[config.mk]
export PLATFORM = asap7
export DESIGN_NAME = ldl_hist_drain_flat
export DESIGN_NICKNAME = d
export VERILOG_FILES = /design/src/rtl/ldl_hist_drain_if.sv /design/src/rtl/ldl_hist_drain.sv /design/src/flat_wrapper.sv
export SDC_FILE = /design/constraint.sdc
export NUM_CORES = 1
export LEC_CHECK = 0
export BUFFER_PORTS_ARGS = -buffer_cell BUFx4_ASAP7_75t_R
export CAP_MARGIN = 40
export CORE_UTILIZATION = 40
export CORNER = BC
export CTS_BUF_LIST = BUFx2_ASAP7_75t_R BUFx4_ASAP7_75t_R BUFx8_ASAP7_75t_R
export DETAILED_ROUTE_END_ITERATION = 12
export PLACE_DENSITY = 0.73
export SLEW_MARGIN = 15
export SYNTH_ARGS = -nofsm -noshare
export SYNTH_HDL_FRONTEND = slang
export SYNTH_SLANG_ARGS = --single-unit
export TNS_END_PERCENT = 100
[constraint.sdc]
# times in ps, capacitances in fF
create_clock -name clk -period 390 [get_ports clk]
set_input_delay 39 -clock clk [delete_from_list [all_inputs] [get_ports clk]]
set_output_delay 39 -clock clk [all_outputs]
set_load 0.5 [all_outputs]
[src/rtl/ldl_hist_drain_if.sv]
// Event/drain bundle for ldl_hist_drain: event pulses and clear in, pending
// vector and a valid/ready index stream out.
interface ldl_hist_drain_if #(
   parameter int WIDTH = 8
);
   localparam int IDX_W = $clog2(WIDTH);

   logic             clr;
   logic [WIDTH-1:0] x;
   logic [WIDTH-1:0] pend;
   logic             o_valid;
   logic             o_ready;
   logic [IDX_W-1:0] o_idx;
   logic             o_merge;

   // master: event source plus index consumer; slave: the drain block
   modport master (
      output clr,
      output x,
      output o_ready,
      input  pend,
      input  o_valid,
      input  o_idx,
      input  o_merge
   );

   modport slave (
      input  clr,
      input  x,
      input  o_ready,
      output pend,
      output o_valid,
      output o_idx,
      output o_merge
   );
endinterface

[src/rtl/ldl_hist_drain.sv]
// Sticky event history with a round-robin drain: events collect in a pending
// vector and leave one index per handshake, each bit cleared as it is handed out.
module ldl_hist_drain #(
   parameter int WIDTH = 8
) (
   input  logic          clk,
   input  logic          rst,
   ldl_hist_drain_if.slave bus
);
   localparam int IDX_W = $clog2(WIDTH);
   localparam logic [IDX_W-1:0] LAST_IDX = IDX_W'(WIDTH - 1);

   logic [WIDTH-1:0] pend_q, pend_d;
   logic             valid_q, valid_d;
   logic [IDX_W-1:0] idx_q, idx_d;
   logic [IDX_W-1:0] ptr_q, ptr_d;
   logic             merge_q, merge_d;

   logic [WIDTH-1:0] hi_mask;
   logic [WIDTH-1:0] hi_pend;
   logic [WIDTH-1:0] load_mask;
   logic [IDX_W-1:0] sel_hi;
   logic [IDX_W-1:0] sel_any;
   logic [IDX_W-1:0] sel;
   logic             take;
   logic             load;

   assign take = valid_q & bus.o_ready;
   assign load = (|pend_q) & (~valid_q | bus.o_ready);

   // Bits at or above ptr are searched first; if none are pending the
   // lowest pending bit overall is the wrapped-around choice.
   generate
      for (genvar gi = 0; gi < WIDTH; gi++) begin : g_mask
         assign hi_mask[gi]   = (IDX_W'(gi) >= ptr_q);
         assign load_mask[gi] = load & (sel == IDX_W'(gi));
      end
   endgenerate

   assign hi_pend = pend_q & hi_mask;

   always_comb begin
      sel_hi  = '0;
      sel_any = '0;
      for (int i = WIDTH - 1; i >= 0; i--) begin
         if (hi_pend[i]) sel_hi = IDX_W'(i);
         if (pend_q[i])  sel_any = IDX_W'(i);
      end
      sel = (|hi_pend) ? sel_hi : sel_any;
   end

   always_comb begin
      pend_d  = pend_q;
      valid_d = valid_q;
      idx_d   = idx_q;
      ptr_d   = ptr_q;
      merge_d = merge_q;
      if (bus.clr) begin
         pend_d  = '0;
         valid_d = 1'b0;
         idx_d   = '0;
         ptr_d   = '0;
         merge_d = 1'b0;
      end else begin
         // A new pulse on the bit being loaded re-arms it without merging.
         pend_d  = (pend_q & ~load_mask) | bus.x;
         merge_d = merge_q | (|(bus.x & pend_q & ~load_mask));
         if (load) begin
            valid_d = 1'b1;
            idx_d   = sel;
            ptr_d   = (sel == LAST_IDX) ? '0 : sel + IDX_W'(1);
         end else if (take) begin
            valid_d = 1'b0;
         end
      end
   end

   always_ff @(posedge clk or posedge rst) begin
      if (rst) begin
         pend_q  <= '0;
         valid_q <= 1'b0;
         idx_q   <= '0;
         ptr_q   <= '0;
         merge_q <= 1'b0;
      end else begin
         pend_q  <= pend_d;
         valid_q <= valid_d;
         idx_q   <= idx_d;
         ptr_q   <= ptr_d;
         merge_q <= merge_d;
      end
   end

   assign bus.pend    = pend_q;
   assign bus.o_valid = valid_q;
   assign bus.o_idx   = idx_q;
   assign bus.o_merge = merge_q;
endmodule

[src/flat_wrapper.sv]
// flat-port wrapper written by rule: the top's interface ports become plain ports
module ldl_hist_drain_flat 
#(
   parameter int WIDTH = 8
)
  (clk, rst, bus_clr, bus_x, bus_o_ready, bus_pend, bus_o_valid, bus_o_idx, bus_o_merge);
  ldl_hist_drain_if #(.WIDTH(WIDTH)) bus_i ();
  input  logic clk;
  input  logic rst;
  input wire logic [$bits(bus_i.clr)-1:0] bus_clr;
  input wire logic [$bits(bus_i.x)-1:0] bus_x;
  input wire logic [$bits(bus_i.o_ready)-1:0] bus_o_ready;
  output wire logic [$bits(bus_i.pend)-1:0] bus_pend;
  output wire logic [$bits(bus_i.o_valid)-1:0] bus_o_valid;
  output wire logic [$bits(bus_i.o_idx)-1:0] bus_o_idx;
  output wire logic [$bits(bus_i.o_merge)-1:0] bus_o_merge;
  assign bus_i.clr = bus_clr;
  assign bus_i.x = bus_x;
  assign bus_i.o_ready = bus_o_ready;
  assign bus_pend = bus_i.pend;
  assign bus_o_valid = bus_i.o_valid;
  assign bus_o_idx = bus_i.o_idx;
  assign bus_o_merge = bus_i.o_merge;
  ldl_hist_drain #(.WIDTH(WIDTH)) u_core (.clk(clk), .rst(rst), .bus(bus_i));
endmodule
* Word level (Yosys, flattened, before mapping)
Cells that the tools add are included.
** Word-level totals
- Logic and storage cells :: 72
- Output and inout bits :: 13
- Flip-flop bits (word level) :: 16
- Bits of input ports :: 12
** Cells by class
- Mux-type cells :: 27
- Order comparisons :: 7
- Add/subtract/negate cells :: 1
- Bitwise gates (word level) :: 19
- Equality and inequality tests :: 7
- Reductions and logical operators :: 6
** Operator list (count)
- two-way mux 3 bit :: 22
- AND 8 bit :: 4
- OR reduction 8 bit :: 3
- == test 3 bit (second input constant) :: 4
- AND 1 bit :: 10
- greater-or-equal comparator 3 bit (first input constant) :: 3
- two-way mux 8 bit :: 1
- NOT 8 bit :: 1
- OR 8 bit :: 1
- == test 3 x 2 -> 1 bit (second input constant) :: 2
- greater-or-equal comparator 1 x 3 -> 1 bit (first input constant) :: 2
- greater-or-equal comparator 2 x 3 -> 1 bit (first input constant) :: 2
- two-way mux 1 bit :: 4
- adder 3 x 1 -> 3 bit (second input constant) :: 1
- == test 3 x 1 -> 1 bit (second input constant) :: 1
- logical NOT 3 bit :: 1
- nonzero test 3 bit :: 1
- OR 1 bit :: 2
- nonzero test 2 bit :: 1
- NOT 1 bit :: 1

* Logic depth before layout (Yosys ltp)
Gate-level depths: netlist of run 1.
- Word-level depth :: 18
- Mapped depth :: 9
- Mapped depth without buffers :: 8

* Least setup slack after synthesis of run 1
OpenSTA, ideal clock, no wires.
- Path kind :: register to register
- Start point :: reg u_core.ptr_q[0]
- End point :: reg u_core.merge_q, in the netlist u_core.bus.o_merge
- Stages on the path, launching flop included :: 9
- Arrival :: 234.2 ps
- Buffers on the path :: 0
- Clock period less this slack :: 239.8 ps
- Library setup time :: 5.6 ps
- Setup slack :: 150.2 ps
- Cells stage by stage :: DFFASRHQNx1 OR2x2 AO33x2 AOI221x1 OR3x1 OR3x1 OA211x2 OR4x1 OA31x2
** Between the ends
- Cells in the longest elaborated chain, start to end :: 17
- Elaborated cells on any way between the ends :: 38
** RTL lines
- start, declared :: RTL line ldl_hist_drain.sv:16 : logic [IDX_W-1:0] ptr_q, ptr_d;
- start signal, assigned :: RTL line ldl_hist_drain.sv:89 : ptr_q <= ptr_d;
- greater-or-equal comparator 3 bit :: RTL line ldl_hist_drain.sv:35 : assign hi_mask[gi] = (IDX_W'(gi) >= ptr_q);
- AND 8 bit (*) :: RTL line ldl_hist_drain.sv:40 : assign hi_pend = pend_q & hi_mask;
- two-way mux 3 bit (7 in series) :: RTL line ldl_hist_drain.sv:46 : if (hi_pend[i]) sel_hi = IDX_W'(i);
- two-way mux 3 bit (*) :: RTL line ldl_hist_drain.sv:49 : sel = (|hi_pend) ? sel_hi : sel_any;
- == test 3 x 1 -> 1 bit (tied with other cells) :: RTL line ldl_hist_drain.sv:36 : assign load_mask[gi] = load & (sel == IDX_W'(gi));
- AND 1 bit :: RTL line ldl_hist_drain.sv:36
- NOT 8 bit (*) :: RTL line ldl_hist_drain.sv:67 : merge_d = merge_q | (|(bus.x & pend_q & ~load_mask));
- AND 8 bit (*) :: RTL line ldl_hist_drain.sv:67
- OR reduction 8 bit (*) :: RTL line ldl_hist_drain.sv:67
- OR 1 bit (*) :: RTL line ldl_hist_drain.sv:67
- two-way mux 1 bit (*) :: RTL line ldl_hist_drain.sv:58 : if (bus.clr) begin
- via u_core.merge_d :: RTL line ldl_hist_drain.sv:17 : logic merge_q, merge_d;
- end signal, assigned :: RTL line ldl_hist_drain.sv:90 : merge_q <= merge_d;
- end, declared :: RTL line ldl_hist_drain.sv:17
The timed path passes the listed nets; every way through them passes the cells marked *.
A chain may end at the register's enable or synchronous reset.

* Worst setup path after layout of run 1
- Start point :: reg u_core.ptr_q[2]
- End point :: reg u_core.merge_q, in the netlist u_core.bus.o_merge
The elaborated chain is that of the path after synthesis.

==> results of run 1 <==
-- where the power goes --
group          switching, mW  internal (mW)
logic                 0.0711         0.0774
registers             0.0165         0.0602
clock network         0.0195         0.0105
total                  0.107          0.148
-- registers in the layout (all words and copies together), names as in the netlist --
register,cells
u_core.ptr_q,3
u_core.bus.o_valid,1
u_core.bus.pend,8
u_core.bus.o_idx,3
u_core.bus.o_merge,1
-- stage by stage --
step / worst slack [ps] / std cells / hold slack [ps]
final: 124 / 226 / 16.5
after global routing: 118 / 226 / 16.5
after CTS: 126 / 226 / 16.9
after detailed placement: 130 / 223 / 53.8
after global placement: 133 / 223 / 53.8
after floorplan: 150 / 156 / 34.6
-- metal layers --
layer | share of wire (%) | track usage [%]
M7 | 0 | 0
M6 | 0 | 0
M5 | 2.2 | 1.63
M4 | 8.5 | 2.04
M3 | 51 | 15.1
M2 | 38 | 14.7
-- layout make-up --
cell class                 count  area, µm²  area share [%]
multi-input combinational    101       10.9            48.4
tap                           48       1.40            6.19
clock buffer                   3      0.219           0.967
inverter                      18      0.846            3.74
timing repair buffer          24       2.45            10.8
tie                           16      0.700            3.09
sequential                    16       6.07            26.8
-- cells in the final DEF (no fill, tap or decap), types with 4 or more instances in the layout --
cell type    count
AND3x1           4
OA211x2         10
AOI21x1          4
NAND2x1         13
BUFx4           24
AND2x2           9
DFFASRHQNx1     16
INVx2            4
OA21x2          18
TIEHIx1         16
NOR2x1           8
OR2x2            5
INVx1           14
AO21x1           5
-- kinds of logic (layout without fill, tap and decap cells) --
group / after synthesis / in the layout / synth area share (%)
simple gates: 48 / 48 / 24.1
flops: 16 / 16 / 32.9
buf+inv: 23 / 45 / 7.66
other cells: 1 / 16 / 0.237
compound gates: 51 / 51 / 33.4
xor+xnor: 2 / 2 / 1.74
-- worst paths after layout --
| kind | to | slack (ps) | depth (start not counted) |
|---|---|---|---|
| setup / recovery | u_core.bus.o_merge$_DFF_PP0_ | 124 | 8 |
| hold / removal | u_core.ptr_q[0]$_DFFE_PP0P_ | 16 | 2 |
| setup reg to reg | u_core.bus.o_merge$_DFF_PP0_ | 124 | 8 |
| hold reg to reg | u_core.bus.o_idx[1]$_DFFE_PP0P_ | 55 | 2 |
| max in group asynchronous | u_core.ptr_q[2]$_DFFE_PP0P_ | 341 | 2 |
| min in group asynchronous | u_core.bus.o_idx[1]$_DFFE_PP0P_ | 31 | 2 |
-- worst max-delay path, stage by stage (launching register included) --
cell and delay (ps):
DFFASRHQNx1 72, AND2x2 29, AO33x2 30, AOI221x1 17
NOR3x1 20, NAND2x1 21, OA21x2 23, AO221x1 22
OA31x2 19
==> impl_metrics.env, run 1 <==
export IMPL_synth_top_cell_area_share_pct=32.9
export IMPL_ctsHtreeMaxLevel=1
export IMPL_track_usage_pct=6.95
export IMPL_postCtsSetupBuffers=0
export IMPL_arrival_ps=287
export IMPL_num_io_pins=25
export IMPL_ys_warn_count=1
export IMPL_required_ps=410
export IMPL_synth_area_um2=18.5
export IMPL_syn_to_final_growth_pct=22.5
export IMPL_tightest_slew_ps=99.3
export IMPL_die_area_um2=77.3
export IMPL_synth_area_leaders="DFFASRHQNx1 33%, OA21x2 10%, OA211x2 6.3%"
export IMPL_synthCells=141
export IMPL_wl_m4_um=35
export IMPL_period_share_pct=68.3
export IMPL_power_density_mw_per_mm2=11300
export IMPL_leakagePower_nw=11.4
export IMPL_rsz0062_at_grt="no"
export IMPL_min_from="bus_clr"
export IMPL_die_y_um=8.79
export IMPL_clkTransAtPathRegs_ps=21
export IMPL_die_w_um=8.79
export IMPL_r2r_start="u_core.ptr_q[2]$_DFFE_PP0P_"
export IMPL_maxCapViolCount=0
export IMPL_grt_pass1_wl_um=663
export IMPL_nets=192
export IMPL_num_vias=1437
export IMPL_clockBufferDepth=2
export IMPL_overflow=0
export IMPL_initial_core_util_pct=42.2
export IMPL_core_um2=43.7
export IMPL_cp_start_kind="flip-flop"
export IMPL_grt_start_max_net_pins=17
export IMPL_finalHoldViolCount=0
export IMPL_clock_skew_ps=2.49
export IMPL_ys_ff_latch=16
export IMPL_syn_area_per_cell_um2=0.131
export IMPL_cts_tree="built"
export IMPL_cp_startpoint="u_core.ptr_q[2]$_DFFE_PP0P_"
export IMPL_synth_top_area_cell="DFFASRHQNx1"
export IMPL_seq_area_frac_synth_pct=32.9
export IMPL_holdCritPathClass="in2reg"
export IMPL_clock_sinks=16
export IMPL_worst_setup_path_type="reg2reg"
export IMPL_yosys_top_cells_count="18 x OA21x2, 16 x DFFASRHQNx1, 14 x INVx1"
export IMPL_fillers=247
export IMPL_root_buffer="BUFx2"
export IMPL_slew_headroom_pct=69.0
export IMPL_via_per_inst=6.36
export IMPL_drt_iter0_drc=45
export IMPL_wl_m3_um=211
export IMPL_max_freq_ghz=3.75
export IMPL_max_vdd_ir_drop_mv=2.15
export IMPL_io_buffers=24
export IMPL_avgRoutedWirePerCell_um=1.83
export IMPL_setup_viol=0
export IMPL_place_gp_congestion=0.515
export IMPL_fin_tns_setup_ps=0
export IMPL_ant_nets=0
export IMPL_async_reset_ff_share_pct=100
export IMPL_finalMaxSlewViolations=0
export IMPL_drive_gt1_share_pct=45.5
export IMPL_drt_wl_total_um=413
export IMPL_antennaDiodeCount=0
export IMPL_cts_resized=0
export IMPL_cts_buffers_inserted=3
export IMPL_hpwl_um=338
export IMPL_first_pass_iters=4
export IMPL_path_max_fanout=10
export IMPL_finalPower_uw=255
export IMPL_ys_flop_type="DFFASRHQNx1"
export IMPL_ctsHoldBuffers=0
export IMPL_ys_types=34
export IMPL_postPlaceCellArea_um2=22.4
export IMPL_final_util_pct=51.7
export IMPL_rows=24
export IMPL_clk_latency_ps=32
export IMPL_end_kind="flip-flop"
export IMPL_wl_m2_um=155
export IMPL_yosysMostFrequentCell="OA21x2"
export IMPL_grt_pass1_vias=1378
export IMPL_finalInstanceArea_um2=22.6
export IMPL_status="complete, no violations"
export IMPL_drc_errors=0
export IMPL_period_needed_ps=266
(Power assumes the default switching activity.)
==> inputs of run 2 (changes only) <==
PLACE_DENSITY = 0.75   (was 0.73)
clock period = 220 ps   (was 390 ps; I/O delays follow)
==> impl_metrics.env, run 2 (same netlist as run 1, synthesis figures left out) <==
export IMPL_status="complete, but fails checks"
export IMPL_violations="setup timing"
export IMPL_setup_viol=5
export IMPL_die_y_um=8.79
export IMPL_place_gp_congestion=0.508
export IMPL_cts_buffers_inserted=3
export IMPL_path_max_fanout=6
export IMPL_fin_cells=259
export IMPL_io_buffers=24
export IMPL_path_delay_family="simple AND/OR/NAND/NOR gates"
export IMPL_arrival_ps=277
export IMPL_crit_top_cell="OR3x1"
export IMPL_first_pass_iters=2
export IMPL_grt_pass1_vias=1511
export IMPL_leakagePower_nw=14.3
export IMPL_die_w_um=8.79
export IMPL_grt_pass1_wl_um=674
export IMPL_wl_m4_um=41
export IMPL_cp_cell_sequence="OR2x2 -> AO33x2 -> AOI221x1 -> OR3x1 -> OR3x1 -> OA211x2 -> OR4x1 -> OA31x2"
export IMPL_drc_errors=0
export IMPL_top_usage_layer="M2"
export IMPL_clkTransAtPathRegs_ps=22
export IMPL_rows=24
export IMPL_initial_core_util_pct=42.2
export IMPL_syn_to_final_growth_pct=39.5
export IMPL_holdWs_ps=6.68
export IMPL_die_area_um2=77.3
export IMPL_crit_buf_inv=0
export IMPL_finalHoldViolCount=0
export IMPL_grt_start_max_net_pins=17
export IMPL_core_um2=43.7
export IMPL_use_m3_pct=14.5
export IMPL_power_density_mw_per_mm2=21200
export IMPL_num_io_pins=25
export IMPL_grt_use_m2_pct=15.3
export IMPL_slew_headroom_pct=68.1
export IMPL_finalPower_uw=547
export IMPL_nets=224
export IMPL_period_share_pct=112
export IMPL_track_usage_pct=7.02
export IMPL_holdCritPathClass="in2reg"
export IMPL_fillers=243
export IMPL_max_freq_ghz=4.06
export IMPL_num_vias=1594
export IMPL_max_vdd_ir_drop_mv=3.81
export IMPL_drt_wl_total_um=417
export IMPL_ctsHtreeMaxLevel=1
export IMPL_clock_sinks=16
export IMPL_avgRoutedWirePerCell_um=1.61
export IMPL_maxCapViolCount=0
export IMPL_tightest_slew_ps=102
export IMPL_largest_register_ffs=8
export IMPL_worst_slack_ps=-26.2
export IMPL_drive_gt1_share_pct=54.0
export IMPL_mostFrequentLayoutCells="28 x BUFx3, 24 x BUFx4, 18 x OA21x2, 16 x DFFASRHQNx1, 16 x TIEHIx1"
export IMPL_clock_skew_ps=2.92
export IMPL_end_kind="flip-flop"
export IMPL_cts_tree="built"
export IMPL_clockBufferDepth=2
export IMPL_finalMaxSlewViolations=0
export IMPL_wl_m2_um=157
export IMPL_drt_iter0_drc=13
export IMPL_mostFrequentLayoutCell="BUFx3"
export IMPL_fin_tns_setup_ps=-59.9
export IMPL_slowest_delay_ps=57
export IMPL_overflow=0
export IMPL_grtUsagem4_pct=2.25
export IMPL_ant_nets=0
export IMPL_hpwl_um=341
export IMPL_postPlaceCellArea_um2=24.9
export IMPL_clk_latency_ps=33
export IMPL_finalInstanceArea_um2=25.7
export IMPL_rsz0062_at_grt="yes"
export IMPL_required_ps=251
export IMPL_worst_setup_path_type="reg2reg"
export IMPL_via_per_inst=6.15
export IMPL_cp_start_kind="flip-flop"
export IMPL_crit_path_top_delay_cell="DFFASRHQNx1"
export IMPL_antennaDiodeCount=0
export IMPL_root_buffer="BUFx2"
export IMPL_period_needed_ps=246
export IMPL_dp_cells=250
export IMPL_wl_m3_um=207
export IMPL_cts_resized=0
[run 2: cell count changes in the layout (fill, tap and decap cells not counted)]
cell / previous run / this run
BUFx2: 3 / 4
BUFx6f: 0 / 3
BUFx8: 0 / 1
BUFx3: 0 / 28
[run 2: worst paths after layout]
path                                                       from                         endpoint  slack [ps]  cells after the start
worst max-delay path                u_core.ptr_q[0]$_DFFE_PP0P_     u_core.bus.o_merge$_DFF_PP0_         -26                      8
worst min-delay path                                   bus_x[4]     u_core.bus.pend[4]$_DFF_PP0_           7                      2
worst max register to register      u_core.ptr_q[0]$_DFFE_PP0P_     u_core.bus.o_merge$_DFF_PP0_         -26                      8
worst min register to register  u_core.bus.o_idx[1]$_DFFE_PP0P_  u_core.bus.o_idx[1]$_DFFE_PP0P_          54                      2
max in group asynchronous                                   rst     u_core.bus.pend[6]$_DFF_PP0_         187                      2
min in group asynchronous                                   rst  u_core.bus.o_idx[2]$_DFFE_PP0P_          15                      2
[run 2: per-stage QoR]
stage                     setup slack, ps  util (%)
after global routing                -30.4      58.9
after global placement              -23.2      57.0
after floorplan                     -16.1         -
after detailed placement            -26.4      57.0
final                               -26.2      58.9
after CTS                           -26.2      58.7
[run 2: worst reg2reg max path, delay by kind of cell (launching register included)]
family	cells	stage delay (ps)
AO/OA/AOI/OAI	4	84
AND/OR/NAND/NOR	4	103
flip-flops	1	57
[run 2: final cells by class]
cell class                      count  area [µm²]  share of cell area [%]
Inverter                           18       0.846                    3.28
Sequential cell                    16        6.07                    23.6
Timing Repair Buffer               56        5.41                    21.0
Tie cell                           16       0.700                    2.72
Multi-Input combinational cell    101        10.9                    42.5
Clock buffer                        4       0.394                    1.53
Tap cell                           48        1.40                    5.44
[run 2: power by group]
part / internal [mW] / switching (mW) / total [mW]
Sequential: 0.107 / 0.0153 / 0.122
Combinational: 0.196 / 0.154 / 0.350
Clock: 0.0389 / 0.0366 / 0.0754
Total: 0.342 / 0.206 / 0.547
[run 2: timing repair]
item / CTS / global route
setup buffers: 3 / 1
pin swaps: 6 / 2
setup endpoints to repair: 6 / 6
hold buffers: 1 / 0
endpoints found under the hold margin: 1 / 0
[run 2: metal layers]
metal | share of wire [%] | up-vias
M2 | 38 | 870
M4 | 9.8 | 12
M6 | 0 | 0
M7 | 0 | -
M3 | 50 | 96
M1 | - | 616
M5 | 2.4 | 0
==> inputs of run 3 (changes only) <==
SKIP_CTS_REPAIR_TIMING = 1   (was default)
SKIP_LAST_GASP = 1   (was default)
==> impl_metrics.env, run 3 (same netlist as run 1, synthesis figures left out) <==
export IMPL_drive_gt1_share_pct=55.2
export IMPL_rows=24
export IMPL_power_share_clock_pct=13.7
export IMPL_max_vdd_ir_drop_mv=3.88
export IMPL_finalMaxSlewViolations=0
export IMPL_dp_cells=250
export IMPL_power_density_mw_per_mm2=21400
export IMPL_track_usage_pct=6.97
export IMPL_worst_setup_path_type="reg2reg"
export IMPL_pre_cts_slack_ps=-26.4
export IMPL_clkTransAtPathRegs_ps=22
export IMPL_grt_pass1_wl_um=668
export IMPL_drt_iter0_drc=22
export IMPL_clock_skew_ps=2.23
export IMPL_root_buffer="BUFx2"
export IMPL_comb_power_share_pct=64.4
export IMPL_max_freq_ghz=4.03
export IMPL_ctsHtreeMaxLevel=1
export IMPL_violations="setup timing"
export IMPL_clockBufferDepth=2
export IMPL_first_pass_iters=2
export IMPL_mostFrequentLayoutCell="BUFx3"
export IMPL_via_per_inst=6.08
export IMPL_clk_latency_ps=33
export IMPL_arrival_ps=278
export IMPL_drt_wl_total_um=426
export IMPL_mostFrequentLayoutCells="29 x BUFx3, 24 x BUFx4, 18 x OA21x2, 16 x DFFASRHQNx1, 16 x TIEHIx1"
export IMPL_worst_slack_ps=-27.9
export IMPL_fillers=246
export IMPL_cts_tree="built"
export IMPL_overflow=0
export IMPL_end_kind="flip-flop"
export IMPL_slew_headroom_pct=68.3
export IMPL_fin_cells=260
export IMPL_setup_viol=6
export IMPL_drc_errors=0
export IMPL_switching_share_pct=37.9
export IMPL_grt_start_max_net_pins=17
export IMPL_antennaDiodeCount=0
export IMPL_period_share_pct=113
export IMPL_die_w_um=8.79
export IMPL_core_um2=43.7
export IMPL_clock_sinks=16
export IMPL_p_int_uw=344
export IMPL_io_buffers=24
export IMPL_num_io_pins=25
export IMPL_holdWs_ps=7.02
export IMPL_finalHoldViolCount=0
export IMPL_die_area_um2=77.3
export IMPL_rrSetupSlack_ps=-28
export IMPL_initial_core_util_pct=42.2
export IMPL_num_vias=1582
export IMPL_pwr_share_seq_pct=22.0
export IMPL_die_y_um=8.79
export IMPL_path_max_fanout=5
export IMPL_largest_register_ffs=8
export IMPL_leakagePower_nw=14.5
export IMPL_cts_buffers_inserted=3
export IMPL_hpwl_um=341
export IMPL_holdCritPathClass="in2reg"
export IMPL_status="complete, but fails checks"
export IMPL_avgRoutedWirePerCell_um=1.64
export IMPL_period_needed_ps=248
export IMPL_maxCapViolCount=0
export IMPL_rsz0062_at_grt="yes"
export IMPL_required_ps=250
export IMPL_syn_to_final_growth_pct=40.4
export IMPL_ant_nets=0
export IMPL_grt_pass1_vias=1486
export IMPL_tightest_slew_ps=101
export IMPL_nets=225
export IMPL_place_gp_congestion=0.508
export IMPL_power_switching_uw=209
export IMPL_cp_start_kind="flip-flop"
run 3: power by group through the flow:
stage               clock network, mW  registers, mW  logic [mW]
finish                         0.0756          0.121       0.356
global route                   0.0799          0.123       0.368
CTS                            0.0762          0.122       0.337
detailed placement                  0          0.124       0.336
global placement                    0          0.124       0.334
floorplan                           0          0.122       0.243
run 3: worst paths after layout:
check | start | endpoint | cells after the start
min in group asynchronous | rst | u_core.bus.o_idx[2]$_DFFE_PP0P_ | 2
setup reg to reg | u_core.ptr_q[0]$_DFFE_PP0P_ | u_core.bus.o_merge$_DFF_PP0_ | 9
hold reg to reg | u_core.bus.o_idx[1]$_DFFE_PP0P_ | u_core.bus.o_idx[1]$_DFFE_PP0P_ | 2
max in group asynchronous | rst | u_core.bus.pend[6]$_DFF_PP0_ | 2
setup / recovery | u_core.ptr_q[0]$_DFFE_PP0P_ | u_core.bus.o_merge$_DFF_PP0_ | 9
hold / removal | bus_x[2] | u_core.bus.pend[2]$_DFF_PP0_ | 2
run 3: per-stage QoR:
stage	util, %	area [µm²]	total power, mW	TNS [ps]
floorplan	-	19.1	0.365	-16.1
global placement	57.0	24.9	0.458	-37.0
detailed placement	57.0	24.9	0.460	-45.8
CTS	57.9	25.3	0.536	-56.1
global route	59.2	25.9	0.571	-78.2
finish	59.2	25.9	0.553	-51.7
run 3: critical path: stages (launching register included):
cell	delay (ps)
DFFASRHQNx1	55
BUFx3	20
INVx2	6
OA21x2	18
OA211x2	30
AND2x2	21
OR3x1	26
OA211x2	24
OR4x1	26
OA31x2	17
run 3: metal layers:
layer	GRT usage, %	routed length [µm]	vias to the layer above
M5	1.91	10	0
M4	2.25	40	12
M3	14.3	211	94
M2	15.3	163	858
M1	-	-	618
M7	0	0	-
M6	0	0	0
run 3: final cells by class:
| cell class | count | area (µm²) | area share [%] |
|---|---|---|---|
| Multi-Input combinational cell | 101 | 11.0 | 42.4 |
| Sequential cell | 16 | 6.07 | 23.4 |
| Timing Repair Buffer | 57 | 5.50 | 21.2 |
| Tap cell | 48 | 1.40 | 5.40 |
| Inverter | 18 | 0.860 | 3.32 |
| Tie cell | 16 | 0.700 | 2.70 |
| Clock buffer | 4 | 0.394 | 1.52 |
